$ cat src/rtl/fdct4_serial_pkg.sv
// fdct_pkg: shared definitions for the 4-point forward DCT.
//   DW_DEF        default signed sample/coefficient width
//   C64/C83/C36   HEVC 4-point transform coefficients
//   state_t       serial wrapper FSM states
package fdct_pkg;

    localparam int DW_DEF = 25;

    localparam int C64 = 64;
    localparam int C83 = 83;
    localparam int C36 = 36;

    typedef enum logic [1:0] {
        COLLECT,
        CALC,
        EMIT
    } state_t;

endpackage

$ cat src/rtl/fdct4_serial_butterfly.sv
// fdct4_butterfly: combinational 4-point forward DCT (partial butterfly).
//   x0..x3  in   signed samples, DW bits
//   y0..y3  out  signed coefficients, rounded with ADD, arithmetic shift by SHIFT,
//                truncated to DW bits (no saturation)
// Internal arithmetic is DW+10 bits so no intermediate sum can overflow.
module fdct4_butterfly
    import fdct_pkg::*;
#(
    parameter int DW    = DW_DEF,
    parameter int SHIFT = 1,
    parameter int ADD   = 1 << (SHIFT - 1)
) (
    input  logic signed [DW-1:0] x0,
    input  logic signed [DW-1:0] x1,
    input  logic signed [DW-1:0] x2,
    input  logic signed [DW-1:0] x3,
    output logic signed [DW-1:0] y0,
    output logic signed [DW-1:0] y1,
    output logic signed [DW-1:0] y2,
    output logic signed [DW-1:0] y3
);

    localparam int IW = DW + 10;

    localparam logic signed [IW-1:0] K64  = IW'(C64);
    localparam logic signed [IW-1:0] K83  = IW'(C83);
    localparam logic signed [IW-1:0] K36  = IW'(C36);
    localparam logic signed [IW-1:0] KADD = IW'(ADD);

    logic signed [IW-1:0] e0, e1, o0, o1;
    logic signed [IW-1:0] s0, s1, s2, s3;

    always_comb begin
        e0 = IW'(x0) + IW'(x3);
        e1 = IW'(x1) + IW'(x2);
        o0 = IW'(x0) - IW'(x3);
        o1 = IW'(x1) - IW'(x2);

        s0 = K64 * e0 + K64 * e1 + KADD;
        s2 = K64 * e0 - K64 * e1 + KADD;
        s1 = K83 * o0 + K36 * o1 + KADD;
        s3 = K36 * o0 - K83 * o1 + KADD;

        // >>> on signed operands: rounds toward -inf after the offset
        y0 = DW'(s0 >>> SHIFT);
        y1 = DW'(s1 >>> SHIFT);
        y2 = DW'(s2 >>> SHIFT);
        y3 = DW'(s3 >>> SHIFT);
    end

endmodule

$ cat src/rtl/fdct4_serial.sv
// fdct4_serial: serial-in / serial-out 4-point forward DCT.
//   clk, reset            clock; synchronous active-high reset
//   in_data/in_valid      sample stream x0..x3; in_ready high while collecting
//   out_data/out_valid    coefficient stream y0..y3; held stable while out_ready low
//   out_idx               index of coefficient on out_data
//   out_last              high with y3
// Sequence per block: 4 input beats (COLLECT), 1 cycle CALC, 4 output beats (EMIT).
module fdct4_serial
    import fdct_pkg::*;
#(
    parameter int DW    = DW_DEF,
    parameter int SHIFT = 1,
    parameter int ADD   = 1 << (SHIFT - 1)
) (
    input  logic                 clk,
    input  logic                 reset,
    input  logic signed [DW-1:0] in_data,
    input  logic                 in_valid,
    output logic                 in_ready,
    output logic signed [DW-1:0] out_data,
    output logic [1:0]           out_idx,
    output logic                 out_last,
    output logic                 out_valid,
    input  logic                 out_ready
);

    state_t state, state_nxt;

    logic [1:0]           cnt;
    logic [1:0]           idx;
    logic signed [DW-1:0] xbuf [4];
    logic signed [DW-1:0] ybuf [4];
    logic signed [DW-1:0] bf_y [4];
    logic                 in_fire, out_fire;

    fdct4_butterfly #(
        .DW    (DW),
        .SHIFT (SHIFT),
        .ADD   (ADD)
    ) u_bfly (
        .x0 (xbuf[0]),
        .x1 (xbuf[1]),
        .x2 (xbuf[2]),
        .x3 (xbuf[3]),
        .y0 (bf_y[0]),
        .y1 (bf_y[1]),
        .y2 (bf_y[2]),
        .y3 (bf_y[3])
    );

    always_ff @(posedge clk) begin
        if (reset) begin
            state <= COLLECT;
            cnt   <= '0;
            idx   <= '0;
            for (int unsigned i = 0; i < 4; i++) begin
                xbuf[i] <= '0;
                ybuf[i] <= '0;
            end
        end else begin
            state <= state_nxt;
            if (in_fire) begin
                xbuf[cnt] <= in_data;
                cnt       <= cnt + 2'd1;   // wraps to 0 after x3
            end
            if (state == CALC) begin
                for (int unsigned i = 0; i < 4; i++) begin
                    ybuf[i] <= bf_y[i];
                end
            end
            if (out_fire) begin
                idx <= idx + 2'd1;         // wraps to 0 after y3
            end
        end
    end

    always_comb begin
        state_nxt = state;
        in_ready  = 1'b0;
        out_valid = 1'b0;
        case (state)
            COLLECT: begin
                in_ready = 1'b1;
                if (in_valid && cnt == 2'd3) state_nxt = CALC;
            end
            CALC: begin
                state_nxt = EMIT;
            end
            EMIT: begin
                out_valid = 1'b1;
                if (out_ready && idx == 2'd3) state_nxt = COLLECT;
            end
            default: state_nxt = COLLECT;
        endcase
        in_fire  = in_valid && in_ready;
        out_fire = out_valid && out_ready;
        out_data = ybuf[idx];
        out_idx  = idx;
        out_last = out_valid && (idx == 2'd3);
    end

endmodule

$ cat config.mk
export PLATFORM = ihp-sg13g2
export DESIGN_NAME = fdct4_serial
export DESIGN_NICKNAME = d
export VERILOG_FILES = /design/src/rtl/fdct4_serial_pkg.sv /design/src/rtl/fdct4_serial_butterfly.sv /design/src/rtl/fdct4_serial.sv
export SDC_FILE = /design/constraint.sdc
export NUM_CORES = 1
export LEC_CHECK = 0
export BUFFER_PORTS_ARGS = -buffer_cell sg13g2_buf_4
export CORE_MARGIN = 20
export CORE_UTILIZATION = 45
export CTS_CLUSTER_SIZE = 7
export DETAILED_ROUTE_END_ITERATION = 10
export HOLD_SLACK_MARGIN = 0.05
export SYNTH_ARGS = -nofsm -noshare
export SYNTH_HDL_FRONTEND = slang
export SYNTH_SLANG_ARGS = --single-unit
$ cat constraint.sdc
create_clock -name clk -period 6.1 [get_ports clk]
set_clock_uncertainty 0.15 [all_clocks]
set_input_delay 1.22 -clock clk [delete_from_list [all_inputs] [get_ports clk]]
set_output_delay 1.22 -clock clk [all_outputs]
set_load 0.03 [all_outputs]
==> summary.md, run 1 <==
The flow ran to the end, but the final reports show violations. The checks that failed: fanout limit. The cell count of the worst reg-to-reg path was 35; the number of warning messages in the yosys log was 1. For the final-report setup violation count, the log shows 0. CTS saw 197 sinks. The worst flop-to-flop path endpoint was ybuf[3][24]$_SDFFCE_PN0P_. Derived from the worst setup path, the maximum achievable clock frequency is 178 MHz. The startpoint identified for the worst register-to-register timing path is xbuf[2][0]$_SDFFCE_PN0P_. The congestion estimate from routability-driven global placement came to 0.508.

The fraction of final layout cells with drive strength greater than 1 was 0.0386. The net count of the finished layout is 4455. The run gives 0 as the number of well taps. The number of different library cells used by synthesis comes to 41. The die is 378 um wide. The delay of the slowest critical-path stage was 310 ps; the number of fill cells in the layout was 6989. 59 I/O pins were placed. The effective utilization at floorplan was 0.458; the global-route total usage across every layer was 0.102. After clock tree synthesis, the clock-pin slew on the worst setup and hold paths is 30 ps.

Across all register-to-register paths, the minimum setup slack is 470 ps. Counting along the longest clock path gives a buffer depth of 3. In this run the most critical hold path is launched from ybuf[1][15]$_SDFFCE_PN0P_. The vertical extent of the die works out to 378 um. The tools report the count of routing violations after the opening detailed-route iteration as 1342.

In the final layout, the multi-input gates occupy 36000 um^2. The relative area change from synthesis to final layout was 3.96%; the placeable core region was 112000 um^2. The path with the worst hold slack has its endpoint at ybuf[1][15]$_SDFFCE_PN0P_. The H-tree was split into 5 levels. On the critical path, the stage with the largest delay is an instance of nor2_1. The number of instances in the synthesized netlist came out at 4356.

For this block, the routed nets add up to 114000 um of wire. The worst setup path is of the flip-flop to flip-flop kind. The number of antenna violations at the first check in global routing is 0, and the number of buffers added to fix hold violations after cts is 0. The cell repeated most along the worst path was a221oi_1. The average footprint of a synthesized cell came out at 11.8 um^2. After synthesis the netlist holds a flip-flop and latch count of 197. The maximum number of pins on one net before global-route repair is 17, and the max-fanout violation count is 1. The worst setup path is launched from a flip-flop. The worst-case IR drop observed on VDD is 13.3 mV.

The wire-length estimate of the detail-placed layout is 93700 um. The tools report the remaining design rule violation count as 0. The smallest clock period supported by the final layout is computed as 5630 ps. The logs give 176000 um for the global-route wire length before repair and 28.0k for the number of vias after detailed routing.

The die covers 143000 um^2. The power per cell area is 200 nW/um^2. The number of buffers created by CTS is 49.

On the final layout, the worst hold slack is 128 ps. STA puts the critical path data required time at 6140 ps. At the placement stage, the worst setup path has a slack of 155 ps. The kind of end point of the critical path is a flip-flop.

The tools report the critical path startpoint as xbuf[2][0]$_SDFFCE_PN0P_. The floorplan has 88 rows. The run gives 0.188 as the sequential element share of the synthesized area.

The path type of the worst min-delay path is flip-flop to flip-flop. The number of input and output port buffers inserted came out at 58. TritonCTS built the clock tree. The number of failing hold endpoints at the final stage is 0, and the number of inserted diodes is 0. Along the worst hold path, the cell count comes to 2. Among all flip-flop cells after synthesis, the most frequent one is dfrbpq_1. Max-cap violations in this run came to 0. In the post-route analysis, the smallest setup slack over all paths is 468 ps.

The count of final max-slew check failures is 0, and the number of global-route vias before repair is 27.8k. The top fanout value on the critical path is 8, and the clock latency at the later pin of the worst-skew pair is 320 ps. Post-route setup TNS: 0 ps.

The ratio of final minimum period to clock period is 0.923. Summed over all layers, the global routing overflow is 0. Summing all flip-flop and latch instances after layout gives 9650 um^2. At the pin with the least slew margin, the transition time is 627 ps. Data on the critical path arrives at its endpoint at 5670 ps. The mean number of vias per cell came out at 6.33. The library cell used most frequently in the layout, excluding fill and tap cells, is nand2_1. The count of nets left with antenna violations once routing finished came out at 0.

The number of detailed-route iterations in the first pass is 5. In the layout the commonest cells are nand2_1, xnor2_1, o21ai_1. The worst relative slew slack is 0.750, and the leakage component of the power is 3890 nW. The synthesized cell area was 51400 um^2; the post-detailed-route wirelength per cell was 25.7 um. The root buffer cell chosen for the clock tree is buf_16.
where the power goes:
group / total, W / internal (W) / switching [W]
clock network: 0.00169 / 0.00117 / 0.000522
logic: 0.00716 / 0.00296 / 0.00420
registers: 0.00184 / 0.00181 / 0.0000333
worst max-delay path, delay by kind of cell (launching register included):
kind                   cells  cell delay, ps
buffers and inverters      5             780
AND/OR/NAND/NOR           12            1760
AO/OA/AOI/OAI             17            2470
XOR/XNOR                   1             130
flip-flops                 1             220
repair_timing:
item,4_1_cts,5_1_grt
gates resized for setup,0,13
endpoints found under the setup margin,0,8
setup buffers,0,39
sequential cells by signal, indices dropped and copies added, names as in the netlist, named ones only:
name	count
cnt	2
out_idx	2
state	2
xbuf	100
ybuf	89
cells in the mapped netlist, types with 127 or more instances:
cell | number | area share
o21ai_1 | 451 | 0.080
xor2_1 | 127 | 0.036
nor2_1 | 358 | 0.051
inv_1 | 164 | 0.017
dfrbpq_1 | 197 | 0.19
xnor2_1 | 464 | 0.13
nand2_1 | 483 | 0.068
buf_1 | 375 | 0.053
nand3_1 | 132 | 0.023
a21oi_1 | 264 | 0.047
nor3_1 | 162 | 0.029
layout make-up:
type | instances | area share
inverters | 167 | 0.0171
clock buffers | 49 | 0.0416
repair buffers | 368 | 0.0590
clock inverters | 5 | 0.000509
multi-input cells | 3446 | 0.674
flip-flops and latches | 197 | 0.181
tie cells | 197 | 0.0268
layer usage:
metal | GRT usage | wire length, um | up-vias | part of all wire
Metal4 | 0.000647 | 2990 | 21 | 0.026
Metal1 | - | - | 14700 | -
Metal3 | 0.196 | 59500 | 581 | 0.52
Metal5 | 0.000333 | 245 | - | 0.0022
Metal2 | 0.211 | 50900 | 12700 | 0.45
stage by stage:
stage | util | instance area [um^2] | instances | total power (W)
after CTS | 0.473 | 53000 | 4390 | 0.0106
after global routing | 0.476 | 53400 | 4429 | 0.0116
after global placement | 0.453 | 50800 | 4336 | 0.00881
final | 0.476 | 53400 | 4429 | 0.0107
after floorplan | - | 52800 | 4552 | 0.00779
after detailed placement | 0.453 | 50800 | 4336 | 0.00888
how the worst max path moves through the flow:
stage          slack (ps)  cells past startpoint                         to
5_1_grt               -10                     33  ybuf[1][24]$_SDFFCE_PN0P_
6_report              470                     35  ybuf[3][24]$_SDFFCE_PN0P_
2_1_floorplan        1030                     43  ybuf[3][24]$_SDFFCE_PN0P_
4_1_cts               110                     30  ybuf[3][24]$_SDFFCE_PN0P_
3_5_place_dp          150                     30  ybuf[3][24]$_SDFFCE_PN0P_
3_3_place_gp          260                     31  ybuf[1][24]$_SDFFCE_PN0P_
kinds of logic (layout without fill, tap and decap cells):
| group | after synthesis | after routing | synth area share |
|---|---|---|---|
| muxes | 73 | 73 | 0.0332 |
| AOI/OAI and AO/OA | 1052 | 1052 | 0.209 |
| and+or+nand+nor | 1730 | 1730 | 0.291 |
| xor gates and xnor gates | 591 | 591 | 0.167 |
| other | 1 | 197 | 0.000141 |
| buffers and inverters | 712 | 589 | 0.112 |
| DFF | 197 | 197 | 0.188 |
No activity file was read; power rests on OpenSTA's default activity.
==> inputs of run 2 (changes only) <==
Settings changed: BUFFER_PORTS_ARGS -buffer_cell sg13g2_buf_4 to unset, DONT_BUFFER_PORTS set to 1.
==> summary.md, run 2 (synthesized netlist as in run 1, its figures left out) <==
The post-route setup TNS was 0 ps (unchanged). For the number of buffers added to fix hold violations after cts, the log shows 0 (unchanged). The most frequent standard cell in the layout excluding fill and tap cells is nand2_1 (unchanged). The tools report the half-perimeter wire length of the detailed placement result as 93300 um (was 93700 um).

The post-route non-filler standard cell count is 4371 (was 4429). Commonest cells after routing, fill and taps aside: nand2_1, xnor2_1, o21ai_1 (unchanged). The number of detailed-route iterations in the first pass came out at 5 (unchanged). Critical path startpoint: xbuf[1][0]$_SDFFCE_PN0P_ (was xbuf[2][0]$_SDFFCE_PN0P_). Violations in the final reports: fanout limit (unchanged).

The count of final max-slew check failures is 0 (unchanged), and the utilization after layout is 0.468 (was 0.476). The max-fanout violation count was 1 (unchanged); the vertical extent of the die was 378 um (unchanged). The run gives 7064 (was 6989) as the number of fill cells in the layout. Post-detailed-route wirelength per cell: 26.1 um (was 25.7 um). The mean number of vias per cell works out to 6.41 (was 6.33). The logs give 0 (unchanged) for the number of failing hold endpoints at the final stage and 0.102 (about the same) for the global-route total usage across every layer. The final-report setup violation count was 0 (unchanged). The master of the slowest instance on the critical path was and3_1 (was nor2_1).

The logs give 52600 um^2 (was 53400 um^2) for the post-route standard cell area excluding fillers and 0 (unchanged) for the number of antenna violations at the first check in global routing. The transition time at the pin with the least slew margin was 717 ps (was 627 ps); the maximum number of pins on one net before global-route repair was 65 (was 17). The tools report the remaining design rule violation count as 0 (unchanged). The run gives 395 ps (was 468 ps) as the final worst setup slack. The delay of the slowest critical-path stage came out at 240 ps (was 310 ps). The cell count of the worst reg-to-reg path works out to 33 (was 35). The net total in the final layout is 4397 (was 4455), and the number of buffers created by CTS is 49 (unchanged). The worst relative slew slack was 0.714 (was 0.750). The run gives 70.5 ps (was 155 ps) as the pre-CTS setup slack. The tools report the maximum vdd ir drop as 11.2 mV (was 13.3 mV). The logs give 390 ps (was 470 ps) for the internal reg-to-reg setup slack and 3 (unchanged) for the maximum buffer depth of the clock tree. The run gives 0 (unchanged) as the final global-route overflow total. Worst setup path endpoint: ybuf[1][24]$_SDFFCE_PN0P_ (was ybuf[3][24]$_SDFFCE_PN0P_). The tools report the worst flop-to-flop path endpoint as ybuf[1][24]$_SDFFCE_PN0P_ (was ybuf[3][24]$_SDFFCE_PN0P_). Number of sinks handled by clock tree synthesis: 197 (unchanged).

Leading registers by flop count: xbuf (100), ybuf (89) (unchanged). The effective utilization at floorplan was 0.458 (unchanged); the number of inserted diodes was 0 (unchanged). The top cell family by delay on the critical path was compound AO/OA/AOI/OAI gates (unchanged). The tools report the remaining antenna violation count as 0 (unchanged). The row count is 88 (unchanged).

The tools report the maximum achievable frequency as 175 MHz (was 178 MHz). The cell total after placement is 4269 (was 4336), and the count of routing violations after the opening detailed-route iteration is 1469 (was 1342). The largest register by flop count was xbuf (unchanged). Flip-flop count of the largest register, all copies and words added: 100 (unchanged).

The number of input and output port buffers inserted was 0 (was 58). The number of buffers and inverters on the critical path is 3 (was 5). H-tree depth: 5 (unchanged). The die outline area was 143000 um^2 (unchanged); the clock period minus final worst setup slack was 5710 ps (was 5630 ps). Clock-pin transition on the worst setup and hold timing paths: 20 ps (was 30 ps). The relative area change from synthesis to final layout works out to 2.31% (was 3.96%). The die extent in x is 378 um (unchanged).

The ratio of final minimum period to clock period works out to 0.935 (was 0.923). The placeable core region was 112000 um^2 (unchanged). The top fanout value on the critical path was 8 (unchanged); the number of global-route vias before repair was 27.5k (was 27.8k).

The tools report the final weighted congestion of routability-driven global placement as 0.489 (was 0.508). The fraction of final layout cells with drive strength greater than 1 was 0.0243 (was 0.0386). The launch point of the worst reg-to-reg path is xbuf[1][0]$_SDFFCE_PN0P_ (was xbuf[2][0]$_SDFFCE_PN0P_). TritonCTS built the clock tree. The total wire length was 114000 um (about the same); the routed length on Metal2 was 51000 um (was 50900 um). The leakage component of the power was 3920 nW (was 3890 nW). The reported max-cap violation count came out at 0 (unchanged). The clock tree root buffer cell is buf_16 (unchanged). The flow ran to the end, but the final reports show violations.

The depth of the critical timing path with buffers and inverters included came out at 33 (was 35). Kind of end point of the critical path: a flip-flop (unchanged). Setup repair after global routing could not meet its margin everywhere. The number of well taps is 0 (unchanged), and the number of primary I/O pins is 59 (unchanged). For the routed wire length on Metal4, the log shows 3330 um (was 2990 um). Path type of the worst min-delay path: flip-flop to flip-flop (unchanged).

The logs give 49900 um^2 (was 50800 um^2) for the placed cell area and 59300 um (was 59500 um) for the routed wire length on Metal3. The kind of start point of the critical path was a flip-flop (unchanged). The clock latency at the later pin of the worst-skew pair was 310 ps (was 320 ps); the required arrival time at the worst endpoint was 6140 ps (about the same). Number of vias after detailed routing: 28.0k (about the same). The tools report the arrival time of the worst setup path as 5740 ps (was 5670 ps). Category of the critical setup timing path: flip-flop to flip-flop (unchanged).

The power per cell area was 204 nW/um^2 (was 200 nW/um^2); the global-route wire length before repair was 176000 um (about the same).
-- run 2: cell count changes in the layout (fill, tap and decap cells not counted), sizes merged --
cell / before / now
buf: 417 / 359
-- run 2: metrics by stage --
step | hold slack (ps) | power (W)
detailed placement | 126 | 0.00889
floorplan | 110 | 0.00779
CTS | 132 | 0.0106
global route | 143 | 0.0116
finish | 128 | 0.0107
global placement | 122 | 0.00882
-- run 2: area by class of cell --
class	count	area, um^2	share of cell area
inverter	167	914	0.0174
clock buffer	49	2220	0.0423
timing repair buffer	310	2280	0.0434
sequential	197	9650	0.184
clock inverter	5	27.2	0.000518
tie	197	1430	0.0272
multi-input combinational	3446	36000	0.686
-- run 2: worst reg2reg max path: cells and delay by family, from the launching register on --
| family | cells | stage delay [ps] |
|---|---|---|
| buffers and inverters | 3 | 560 |
| XOR/XNOR | 6 | 1020 |
| AO/OA/AOI/OAI | 15 | 2230 |
| multiplexers | 1 | 130 |
| AND/OR/NAND/NOR | 8 | 1270 |
| flip-flops | 1 | 230 |
-- run 2: per-layer routing --
metal | share of wire | track usage
Metal5 | 0.0017 | 0
Metal2 | 0.45 | 0.213
Metal4 | 0.029 | 0.00106
Metal3 | 0.52 | 0.196
-- run 2: timing repair --
item / in CTS / in global routing
setup buffers: 0 / 48
endpoints found under the setup margin: 0 / 9
gates resized for setup: 0 / 16
-- run 2: where the power goes --
part           internal (W)  switching [W]
logic               0.00294        0.00424
registers           0.00181      0.0000316
clock network       0.00117       0.000524
total               0.00591        0.00479
-- run 2: worst min-delay path by stage --
stage,startpoint,to,cells after the start
floorplan,ybuf[1][5]$_SDFFCE_PN0P_,ybuf[1][5]$_SDFFCE_PN0P_,2
global placement,ybuf[1][5]$_SDFFCE_PN0P_,ybuf[1][5]$_SDFFCE_PN0P_,2
detailed placement,ybuf[1][5]$_SDFFCE_PN0P_,ybuf[1][5]$_SDFFCE_PN0P_,2
CTS,ybuf[1][5]$_SDFFCE_PN0P_,ybuf[1][5]$_SDFFCE_PN0P_,2
global route,ybuf[2][19]$_SDFFCE_PN0P_,ybuf[2][19]$_SDFFCE_PN0P_,2
finish,ybuf[1][2]$_SDFFCE_PN0P_,ybuf[1][2]$_SDFFCE_PN0P_,2
==> inputs of run 3 (changes only) <==
Settings changed: CORE_UTILIZATION 45 to 65, PLACE_DENSITY set to 0.81.
==> summary.md, run 3 (synthesized netlist as in run 1, its figures left out) <==
The tools report the placeable core region as 77500 um^2 (was 112000 um^2). The number of sinks handled by clock tree synthesis was 197 (unchanged); the transition time at the pin with the least slew margin was 816 ps (was 717 ps). The logs give 0 (unchanged) for the count of final max-slew check failures and 48000 um (was 51000 um) for the routed length on Metal2. Routed wire length on Metal3: 56400 um (was 59300 um). Most frequent standard cell in the layout excluding fill and tap cells: nand2_1 (unchanged).

The number of antenna violations at the first check in global routing is 0 (unchanged). The maximum achievable frequency is 174 MHz (was 175 MHz), and the depth of the worst hold-timing path is 2 (unchanged). The clock-pin transition on the worst setup and hold timing paths is 20 ps (about the same). The logs give 5 (unchanged) for the H-tree depth and 3 (unchanged) for the maximum buffer depth of the clock tree. Net total in the final layout: 4396 (was 4397). Violations in the final reports: fanout limit (unchanged). The overall power of the completed layout is 0.0108 W (was 0.0107 W), and the mean number of vias per cell is 6.53 (was 6.41).

The remaining antenna violation count is 0 (unchanged). The post-detailed-route wirelength per cell was 25.1 um (was 26.1 um). The tools report the number of well taps as 0 (unchanged). Kind of start point of the critical path: a flip-flop (unchanged). The clock latency at the later pin of the worst-skew pair is 310 ps (about the same).

The largest register by flop count was xbuf (unchanged). For the die outline area, the log shows 103000 um^2 (was 143000 um^2). The delay of the slowest critical-path stage is 250 ps (was 240 ps).

The half-perimeter wire length of the detailed placement result came out at 88800 um (was 93300 um). The global-route wire length before repair is 171000 um (was 176000 um), and the die extent in x is 321 um (was 378 um). The effective utilization at floorplan is 0.663 (was 0.458). The startpoint of the tightest hold check path was ybuf[1][5]$_SDFFCE_PN0P_ (was ybuf[1][2]$_SDFFCE_PN0P_).

Final-report setup violation count: 0 (unchanged). The launch point of the worst reg-to-reg path is xbuf[2][1]$_SDFFCE_PN0P_ (was xbuf[1][0]$_SDFFCE_PN0P_). Maximum number of pins on one net before global-route repair: 65 (unchanged). Category of the critical setup timing path: flip-flop to flip-flop (unchanged). Leading registers by flop count: xbuf (100), ybuf (89) (unchanged). The count of routing violations after the opening detailed-route iteration was 1767 (was 1469). The worst relative slew slack is 0.675 (was 0.714), and the number of input and output port buffers inserted is 0 (unchanged). The power per cell area was 205 nW/um^2 (was 204 nW/um^2); the number of detailed-route iterations in the first pass was 5 (unchanged).

Maximum vdd ir drop: 6.89 mV (was 11.2 mV). The tools report the worst min-delay path endpoint as ybuf[1][5]$_SDFFCE_PN0P_ (was ybuf[1][2]$_SDFFCE_PN0P_). The top fanout value on the critical path came out at 8 (unchanged).

The kind of end point of the critical path is a flip-flop (unchanged). The remaining design rule violation count is 0 (unchanged), and the arrival time of the worst setup path is 5780 ps (was 5740 ps). The run gives 5110 um (was 3330 um) as the routed wire length on Metal4. The number of vias after detailed routing came out at 28.5k (was 28.0k). The number of buffers created by CTS is 49 (unchanged), and the flip-flop count of the largest register, all copies and words added is 100 (unchanged). The row count was 73 (was 88); the required arrival time at the worst endpoint was 6130 ps (was 6140 ps). The relative area change from synthesis to final layout is 2.32% (was 2.31%). The clock period minus final worst setup slack works out to 5760 ps (was 5710 ps). The reported max-cap violation count is 0 (unchanged). The clock tree root buffer cell was buf_16 (unchanged).

The tools report the internal reg-to-reg setup slack as 340 ps (was 390 ps). The run gives 0 (unchanged) as the number of inserted diodes. For the number of primary I/O pins, the log shows 59 (unchanged). The ratio of final minimum period to clock period was 0.944 (was 0.935).

Path type of the worst min-delay path: flip-flop to flip-flop (unchanged). The worst flop-to-flop path endpoint is ybuf[1][24]$_SDFFCE_PN0P_ (unchanged). The tools report the post-route non-filler standard cell count as 4370 (was 4371). The flow ran to the end, but the final reports show violations. The tools report the final global-route overflow total as 0 (unchanged). The master of the slowest instance on the critical path was dfrbpq_1 (was and3_1). Cell count of the worst reg-to-reg path: 34 (was 33). The leakage component of the power was 1800 nW (was 3920 nW). Fraction of final layout cells with drive strength greater than 1: 0.0240 (was 0.0243). The run gives 0.137 (was 0.102) as the global-route total usage across every layer.

The number of failing hold endpoints at the final stage is 0 (unchanged). The logs give 27.2k (was 27.5k) for the number of global-route vias before repair and 1 (unchanged) for the max-fanout violation count. The number of buffers added to fix hold violations after cts came out at 0 (unchanged).

The utilization after layout was 0.679 (was 0.468); the vertical extent of the die was 321 um (was 378 um). The run gives 110000 um (was 114000 um) as the total wire length. The tools report the cell total after placement as 4256 (was 4269). The run gives 0 ps (unchanged) as the post-route setup TNS. Commonest cells after routing, fill and taps aside: nand2_1, xnor2_1, o21ai_1 (unchanged). Final weighted congestion of routability-driven global placement: 0.555 (was 0.489). TritonCTS built the clock tree.
## run 3: worst max-delay path by stage
stage / slack (ps) / start / to / cells after the start
2_1_floorplan: 1030 / xbuf[2][0]$_SDFFCE_PN0P_ / ybuf[3][24]$_SDFFCE_PN0P_ / 43
3_3_place_gp: 260 / xbuf[2][2]$_SDFFCE_PN0P_ / ybuf[1][24]$_SDFFCE_PN0P_ / 33
3_5_place_dp: 150 / xbuf[2][2]$_SDFFCE_PN0P_ / ybuf[3][24]$_SDFFCE_PN0P_ / 33
4_1_cts: 130 / xbuf[2][2]$_SDFFCE_PN0P_ / ybuf[3][24]$_SDFFCE_PN0P_ / 32
5_1_grt: -70 / xbuf[1][2]$_SDFFCE_PN0P_ / ybuf[3][24]$_SDFFCE_PN0P_ / 36
6_report: 340 / xbuf[2][1]$_SDFFCE_PN0P_ / ybuf[1][24]$_SDFFCE_PN0P_ / 34
## run 3: repair_timing
item / 4_1_cts / 5_1_grt
endpoints found under the setup margin: 0 / 8
resized for setup: 0 / 14
endpoints found under the hold margin: 0 / 0
setup buffers: 0 / 60
## run 3: power breakdown
group | switching, W | internal, W
sequential | 0.0000340 | 0.00181
combinational | 0.00429 | 0.00295
clock | 0.000507 | 0.00117
## run 3: final cells by class
cell class / instances / area, um^2
repair buffers: 309 / 2300
clock inverters: 5 / 27.2
clock buffers: 49 / 2220
fillers: 4094 / 24900
flip-flops and latches: 197 / 9650
tie cells: 197 / 1430
inverters: 167 / 914
multi-input cells: 3446 / 36000
## run 3: worst max-delay path, delay by kind of cell (launching register included)
kind,cells,cell delay (ps)
compound gates,15,2220
flops,1,250
simple gates,7,1050
mux,2,350
xor+xnor,5,780
buf+inv,5,850
## run 3: layer usage
layer | vias up | part of all wire | track usage
Metal1 | 14600 | - | -
Metal2 | 12900 | 0.44 | 0.288
Metal3 | 1022 | 0.51 | 0.259
Metal4 | 37 | 0.047 | 0.00199
Metal5 | - | 0.0029 | 0
## run 3: through the flow
step	hold WS (ps)	instance area, um^2	setup slack, ps
after global placement	123	49800	263
after floorplan	110	52800	1030
final	128	52600	344
after global routing	143	52600	-69.6
after CTS	131	52000	135
after detailed placement	125	49800	148
